`src/rtl/hd44780_lcd_model_pkg.sv`:
```
// Shared definitions for the HD44780 display-side model: bus widths,
// instruction opcodes, DDRAM line addresses, FSM state and the ac step helper.
package hd44780_lcd_model_pkg;

  localparam int unsigned BUS_WIDTH = 4;
  localparam int unsigned ADDR_W    = 7;
  localparam int unsigned DATA_W    = 8;
  localparam int unsigned DEPTH     = 128;

  // Nibbles recognised while the panel is still in 8-bit boot mode
  localparam logic [BUS_WIDTH-1:0] NIB_BOOT8 = 4'h3;
  localparam logic [BUS_WIDTH-1:0] NIB_4BIT  = 4'h2;

  localparam logic [DATA_W-1:0] CMD_CLEAR = 8'h01;

  // Instruction bit positions
  localparam int unsigned BIT_DL = 4;
  localparam int unsigned BIT_N  = 3;
  localparam int unsigned BIT_SC = 3;
  localparam int unsigned BIT_RL = 2;
  localparam int unsigned BIT_D  = 2;
  localparam int unsigned BIT_C  = 1;
  localparam int unsigned BIT_B  = 0;
  localparam int unsigned BIT_ID = 1;

  // DDRAM line boundaries
  localparam logic [ADDR_W-1:0] LINE0_START  = 7'h00;
  localparam logic [ADDR_W-1:0] LINE1_START  = 7'h40;
  localparam logic [ADDR_W-1:0] LINE0_END_2L = 7'h27;
  localparam logic [ADDR_W-1:0] LINE1_END_2L = 7'h67;
  localparam logic [ADDR_W-1:0] LINE_END_1L  = 7'h4F;

  typedef enum logic [1:0] {
    ST_BOOT8 = 2'd0,
    ST_HI    = 2'd1,
    ST_LO    = 2'd2,
    ST_CLEAR = 2'd3
  } state_t;

  typedef struct packed {
    logic              rs;
    logic [DATA_W-1:0] data;
  } lcd_cmd_t;

  // Step the address counter, jumping across the gaps between display lines
  function automatic logic [ADDR_W-1:0] ac_step(input logic [ADDR_W-1:0] ac,
                                                input logic inc,
                                                input logic two_line);
    logic [ADDR_W-1:0] nxt;
    nxt = inc ? ac + ADDR_W'(1) : ac - ADDR_W'(1);
    if (two_line) begin
      if (inc && ac == LINE0_END_2L)       nxt = LINE1_START;
      else if (inc && ac == LINE1_END_2L)  nxt = LINE0_START;
      else if (!inc && ac == LINE1_START)  nxt = LINE0_END_2L;
      else if (!inc && ac == LINE0_START)  nxt = LINE1_END_2L;
    end else begin
      if (inc && ac == LINE_END_1L)        nxt = LINE0_START;
      else if (!inc && ac == LINE0_START)  nxt = LINE_END_1L;
    end
    return nxt;
  endfunction

endpackage

```
`src/rtl/hd44780_ddram.sv`:
```
// 128x8 DDRAM image: one write port, one registered read port (read-before-write).
// Ports: clk, rst (async active low, clears only the read register),
//        we/waddr/wdata write port, raddr/rdata read port.
module hd44780_ddram
  import hd44780_lcd_model_pkg::*;
(
  input  logic              clk,
  input  logic              rst,
  input  logic              we,
  input  logic [ADDR_W-1:0] waddr,
  input  logic [DATA_W-1:0] wdata,
  input  logic [ADDR_W-1:0] raddr,
  output logic [DATA_W-1:0] rdata
);

  logic [DATA_W-1:0] mem [DEPTH];

  // Array content is deliberately not reset
  always_ff @(posedge clk) begin
    if (we) mem[waddr] <= wdata;
  end

  // Read register sees the pre-write contents on a same-address write
  always_ff @(posedge clk or negedge rst) begin
    if (!rst) rdata <= '0;
    else      rdata <= mem[raddr];
  end

endmodule

```
`config.mk`:
```
export PLATFORM = ihp-sg13g2
export DESIGN_NAME = hd44780_ddram
export DESIGN_NICKNAME = d
export VERILOG_FILES = /design/src/rtl/hd44780_lcd_model_pkg.sv /design/src/rtl/hd44780_ddram.sv
export SDC_FILE = /design/constraint.sdc
export NUM_CORES = 1
export LEC_CHECK = 0
export ABC_AREA = 1
export BUFFER_PORTS_ARGS = -buffer_cell sg13g2_buf_2
export CAP_MARGIN = 40
export CORE_MARGIN = 20
export CORE_UTILIZATION = 53
export CTS_CLUSTER_SIZE = 6
export DETAILED_ROUTE_END_ITERATION = 8
export GPL_ROUTABILITY_DRIVEN = 0
export PLACE_DENSITY = 0.71
export SLEW_MARGIN = 5
export SYNTH_ARGS = -nofsm -noshare
export SYNTH_HDL_FRONTEND = slang
export SYNTH_SLANG_ARGS = --single-unit
```
`constraint.sdc`:
```
create_clock -name clk -period 1.6 [get_ports clk]
set_input_delay 0.08 -clock clk [delete_from_list [all_inputs] [get_ports clk]]
set_output_delay 0.08 -clock clk [all_outputs]
set_load 0.02 [all_outputs]
```
* Word-level counts from Yosys, hierarchy flattened
Memories as Yosys holds them, arrays and structs flattened. A register that Yosys moved wholly into a read port is not among the register bits. Index checks and enable logic that the tools add are counted.
Storage, ports and cells: logic and storage cells 4, input bits 25, memories kept 1, output and inout bits 8, flip-flop bits (word level) 0, bits in writable memories 1024
Cells by class: reductions and logical operators 1, muxes and demuxes 2
Memories:
- mem | depth 128, width 8, read ports 1, clocked after memory_dff 1, wr ports 1, line hd44780_ddram.sv:16 | logic [DATA_W-1:0] mem [DEPTH];
Operators with widths (number):
- 1-bit 2-to-1 mux | 2
- 1-bit zero test | 1

* Depth between registers and ports, before layout
Gate-level depths: netlist of the first run.
depth after elaboration 2, gate-level depth with buffers 16, mapped depth without buffers 13

* Worst setup path after synthesis of the first run
No wires, ideal clock.
kind input to register, from input raddr[2], to register rdata[4], read port of mem, buffers on the path 5, path slack 0.563 ns, arrival time 0.922 ns, required time 1.485 ns, setup time 0.115 ns, stages 14, cells stage by stage buf_16 -> inv_8 -> buf_16 -> buf_16 -> buf_16 -> buf_16 -> nand3_1 -> nand3_1 -> nand3_1 -> nand3_1 -> nand3_1 -> nand2_1 -> nand2_2 -> nand2_2
RTL lines:
- start: declaration | line hd44780_ddram.sv:12 | input logic [ADDR_W-1:0] raddr,
- end: declaration | line hd44780_ddram.sv:13 | output logic [DATA_W-1:0] rdata

==> summary.md, run 1 <==
| Metric | Value |
|---|---|
| Run status | finished, violations left |
| Failing checks | fanout limit |
| Mean routed wirelength per cell | 27.6 um |
| Total track usage | 0.123 |
| VDD IR-drop max | 22.0 mV |
| Antenna cells | 0 |
| Final HPWL DP | 161,000 um |
| Worst Tran Pin Value | 0.672 ns |
| Final WL | 215,000 um |
| HP Class | in2reg |
| Fmax achieved | 732 MHz |
| Hold Vio Cnt, Final | 0 |
| Worst Setup Path Type | in2reg |
| Yosys warns | 1 |
| Critical Path AT | 1.67 ns |
| Design Power | 73.7 mW |
| Filler cells | 9,295 |
| Ports | 33 |
| Final Critical Period | 1.37 ns |
| Layout net count | 7,808 |
| Clock root buffer | buf_16 |
| Sw power | 12.9 mW |
| Num CTS Buffers | 221 |
| Tapcells | 0 |
| Via density per instance | 5.85 |
| First-pass iteration count of the detailed router | 5 |
| CP required | 1.90 ns |
| Synth Area per Inst | 16.1 sq um |
| Post_cts resized | 0 |
| Max-slew headroom | 0.732 |
| Die width | 471 um |
| Vias in the first global route | 44,800 |
| Largest net degree at the start of global routing | 17 |
| Leading area contributor after synthesis | dfrbpq_1 |
| Count of different cell masters after synthesis | 28 |
| Metal4 GRT Util | 0.00264 |
| RSZ-0062 raised after global routing | false |
| Final setup vio count | 0 |
| GRT Metal2 Usage | 0.292 |
| Pint | 60.8 mW |
| Post-synthesis sequential area ratio | 0.514 |
| Sink Count | 1,032 |
| Grt total ovfl | 0 |
| Drt drc | 0 |
| Hold-fix buffers, CTS | 5 |
| Post-DRT Antenna Nets | 0 |
| Synth Cell Area | 0.0984 sq mm |
| PortBufs | 32 |
| CTS H-tree lvls | 5 |
| Critical Path End Type | flip-flop |
| Synth top area share | 0.514 |
| DRT iter0 DRCs | 2,849 |
| Initial antenna violation count | 3 |
| Worst skew pair latency | 0.43 ns |
| Most frequent cell after synthesis | nand2_1 |
| Maxcap violations | 0 |
| Net Sw Frac | 0.175 |
| Total number of vias | 45,600 |
| Pins over their fanout limit | 1 |
| Area grow syn2layout | 18.1% |
| Final Skew | 0.0150 ns |
| Cell Pwr Density | 634 mW/mm^2 |
| Clock slew at reported path FFs | 0.02 ns |
| Commonest cells post-synth | nand2_1, o21ai_1, dfrbpq_1 |
| Synth Instances | 6,120 |
| P_leak | 4980 nW |
| Flop pwr share | 0.523 |
| Clock Tree Buf Depth | 4 |
| Initial Utilization | 0.535 |
| CTS tree | done |
| Ranking of synthesized cells by area | dfrbpq_1, nand2_1, o21ai_1, nand3_1, buf_8 |
| Die area | 0.222 sq mm |
| Crit Path Max Fanout | 8 |
| Core Footprint | 0.184 sq mm |
| Clock network fraction of design power | 0.411 |
| First-pass GRT wire length | 323,000 um |
| Final TNS setup | 0 ns |
| Synth Flop Type | dfrbpq_1 |
| Comb power frac | 0.065 |
| GRT Max-Usage Layer | Metal2 |
| Seq cells post-synth | 1,032 |
| Share of cells above drive strength 1 | 0.0961 |
| Row count | 113 |
| Post-CTS Setup Bufs | 0 |
| GR Util Metal3 | 0.205 |
| Die H | 471 um |
| Tcrit/Tclk final | 0.854 |
| Crit start category | input pin |
| Fin. max-slew vios | 0 |
==> cell type report <==
class / instances / area (sq um) / share of cell area
tie cells: 1024 / 7430 / 0.0639
flip-flops and latches: 1032 / 50600 / 0.435
repair buffers: 1058 / 10900 / 0.0935
inverters: 201 / 1130 / 0.00974
clock buffers: 233 / 10600 / 0.0909
multi-input cells: 4245 / 35700 / 0.307
==> worst max-delay path: stages <==
cell     delay [ns]
buf_2          0.07
buf_16         0.10
buf_8          0.09
buf_8          0.08
buf_1          0.19
buf_2          0.16
nand2_1        0.06
nand2_1        0.04
nand2_1        0.05
nand3_1        0.06
nand3_1        0.15
nand3_1        0.12
buf_4          0.12
nand3_1        0.08
nand2_1        0.09
nand2_1        0.07
nand2_1        0.04
==> layout by cell type (no fill, tap or decap), types with 106 or more instances in the layout <==
cell      count
nor2_1      142
o21ai_1    1126
dfrbpq_1   1032
nand2b_1    299
tiehi      1024
inv_1       194
nand2_1    1687
buf_8       106
buf_2       227
buf_16      242
a21oi_1     148
nand3_1     653
buf_1       621
==> metal layers <==
layer,wire (um),share of wire
Metal2,107000,0.50
Metal5,239,0.0011
Metal4,9420,0.044
Metal3,98500,0.46
==> state kept, by name, indices dropped and copies added, names as in the netlist <==
register  count
mem        1024
rdata         8
==> power by group through the flow <==
stage / clock network [mW] / logic, mW / registers, mW
3_3_place_gp: 0 / 4.55 / 38.8
2_1_floorplan: 0 / 3.45 / 38.5
6_report: 30.3 / 4.82 / 38.6
5_1_grt: 31.3 / 5.35 / 38.7
4_1_cts: 30.3 / 4.72 / 38.6
3_5_place_dp: 0 / 4.66 / 38.8
==> final timing paths <==
check	depth (start not counted)	slack [ns]	endpoint	from
hold reg to reg	2	0.28	mem[81][7]	mem[81][7]
min in group asynchronous	2	0.40	rdata[3]	rst
setup / recovery	17	0.23	rdata[3]	raddr[2]
setup reg to reg	12	0.29	rdata[4]	mem[52][4]
hold / removal	5	0.10	rdata[7]	raddr[3]
max in group asynchronous	2	1.17	rdata[7]	rst
==> kinds of logic after synthesis <==
logic type	share of synthesized area
buffers and inverters	0.123
AO/OA/AOI/OAI	0.120
AND/OR/NAND/NOR	0.243
flip-flops	0.514
other	0.0000738
==> through the flow <==
stage / hold WS (ns) / util / setup WS (ns) / area, sq um / std cells
3_5_place_dp: 0.278 / 0.574 / -0.195 / 106000 / 7555
3_3_place_gp: 0.275 / 0.574 / -0.141 / 106000 / 7553
2_1_floorplan: 0.177 / - / 0.563 / 106000 / 7143
6_report: 0.101 / 0.632 / 0.233 / 116000 / 7793
4_1_cts: 0.00371 / 0.632 / 0.256 / 116000 / 7793
5_1_grt: 0.0484 / 0.632 / 0.145 / 116000 / 7793
(Power assumes the default switching activity.)
==> inputs of run 2 (changes only) <==
RECOVER_POWER = 25   (was not set)
==> run 2 against run 1 <==
Against the previous run: the flow still finishes with violations (fanout limit); critical path type unchanged; first-iteration DRC count decreased by 4.5%; largest cell class unchanged; critical path depth decreased by 9; sequential power barely moved; routed wire length about the same.
==> summary.md, run 2 (same netlist as run 1, synthesis figures left out) <==
| Metric | Value |
|---|---|
| First-pass GRT wire length | 323,000 um (unchanged) |
| Setup ws final | 0.139 ns (-0.0945 ns) |
| Tcrit/Tclk final | 0.913 (+0.0591) |
| P_leak | 4980 nW (about the same) |
| Placed cell area | 0.106 sq mm (unchanged) |
| Die H | 471 um (unchanged) |
| Share of cells above drive strength 1 | 0.0910 (-0.00513) |
| Post-Layout Cell Count | 7,793 (unchanged) |
| Hold Vio Cnt, Final | 0 (unchanged) |
| Clock slew at reported path FFs | 0.02 ns (about the same) |
| PortBufs | 32 (unchanged) |
| Most common cell after layout, fill and taps aside | nand2_1 |
| Crit start category | input pin |
| Post-DRT Antenna Nets | 0 (unchanged) |
| Non-Filler Cell Area, Final | 0.116 sq mm (-0.13%) |
| Row count | 113 (unchanged) |
| Cell count after placement | 7,555 (unchanged) |
| Vias in the first global route | 44,800 (unchanged) |
| Mean routed wirelength per cell | 27.6 um (about the same) |
| CTS tree | done |
| RSZ-0062 raised after global routing | false |
| Tapcells | 0 (unchanged) |
| VDD IR-drop max | 22.0 mV (about the same) |
| Layout net count | 7,808 (unchanged) |
| Place WS | -0.195 ns (unchanged) |
| Critical Path End Type | flip-flop |
| Biggest regs | mem x1024, rdata x8 |
| Via density per instance | 5.85 (about the same) |
| Fmax achieved | 684 MHz (-6.5%) |
| Total track usage | 0.123 (unchanged) |
| Hold-fix buffers, CTS | 5 (unchanged) |
| Final Skew | 0.0135 ns (-0.00151 ns) |
| Final WL | 215,000 um (about the same) |
| CTS H-tree lvls | 5 (unchanged) |
| Initial antenna violation count | 3 (unchanged) |
| Worst skew pair latency | 0.43 ns (about the same) |
| Drt drc | 0 (unchanged) |
| Area grow syn2layout | 18.0% |
| Ports | 33 (unchanged) |
| Antenna cells | 0 (unchanged) |
| Run status | finished, violations left |
| Core Footprint | 0.184 sq mm (unchanged) |
| Clock root buffer | buf_16 |
| Die area | 0.222 sq mm (unchanged) |
| Maxcap violations | 0 (unchanged) |
| Most frequent cells in the layout | nand2_1, o21ai_1, dfrbpq_1, tiehi, buf_1 |
| HP Class | in2reg |
| Min Hold Slack | 0.0960 ns (-0.00547 ns) |
| First-pass iteration count of the detailed router | 5 (unchanged) |
| Largest net degree at the start of global routing | 17 (unchanged) |
| Fin. max-slew vios | 0 (unchanged) |
| Total number of vias | 45,600 (+0.020%) |
| Max-slew headroom | 0.734 (+0.00215) |
| Final HPWL DP | 161,000 um (unchanged) |
| Post_cts resized | 0 (unchanged) |
| Sink Count | 1,032 (unchanged) |
| Largest register by flop count | mem |
| Max FFs per register | 1,024 (unchanged) |
| Initial Utilization | 0.535 (unchanged) |
| Pins over their fanout limit | 1 (unchanged) |
| Cell Pwr Density | 635 mW/mm^2 (about the same) |
| Num CTS Buffers | 221 (unchanged) |
| Final Critical Period | 1.46 ns (+0.0945 ns) |
| Post-CTS Setup Bufs | 0 (unchanged) |
| CP required | 1.90 ns (about the same) |
| Critical Path AT | 1.76 ns (+0.09 ns) |
| Grt total ovfl | 0 (unchanged) |
| DRT iter0 DRCs | 2,721 (-4.5%) |
| Die width | 471 um (unchanged) |
| Failing checks | fanout limit |
| Design Power | 73.7 mW (about the same) |
| Final setup vio count | 0 (unchanged) |
| Worst Setup Path Type | in2reg |
| Worst Tran Pin Value | 0.666 ns (-0.00540 ns) |
| Crit Path Max Fanout | 8 (unchanged) |
| Clock Tree Buf Depth | 4 (unchanged) |
run 2: area by class of cell:
| cell class | count | area, sq um |
|---|---|---|
| fillers | 9324 | 67800 |
| multi-input cells | 4245 | 35700 |
| flip-flops and latches | 1032 | 50600 |
| inverters | 201 | 1130 |
| repair buffers | 1058 | 10700 |
| tie cells | 1024 | 7430 |
| clock buffers | 233 | 10600 |
run 2: through the flow:
step,TNS [ns],util
4_1_cts,0,0.632
6_report,0,0.631
2_1_floorplan,0,-
3_3_place_gp,-0.740,0.574
5_1_grt,0,0.631
3_5_place_dp,-1.22,0.574
run 2: path summary, 6_finish.rpt:
path | start | end | slack, ns | cells past startpoint
hold / removal | raddr[3] | rdata[7] | 0.1 | 5
setup reg to reg | mem[52][4] | rdata[4] | 0.30 | 12
hold reg to reg | mem[47][3] | mem[47][3] | 0.28 | 2
setup / recovery | waddr[0] | mem[111][6] | 0.14 | 8
min in group asynchronous | rst | rdata[3] | 0.53 | 2
max in group asynchronous | rst | rdata[6] | 1.04 | 2
run 2: report_power, final:
group | switching [mW] | internal (mW)
clock | 9.16 | 21.1
sequential | 0.778 | 37.8
combinational | 2.91 | 1.89
run 2: metal layers:
metal	GRT usage	routed length, um	vias to the layer above
Metal1	-	-	23100
Metal2	0.292	107000	21100
Metal3	0.205	98500	1358
Metal4	0.00264	9960	30
Metal5	0.000243	319	-
run 2: critical path, cell delays in order:
cell and delay [ns]:
buf_1 0.07, nand2_1 0.17, nor3_1 0.19, buf_1 0.51, nand2_1 0.41, buf_4 0.18, nand2_1 0.06, o21ai_1 0.07
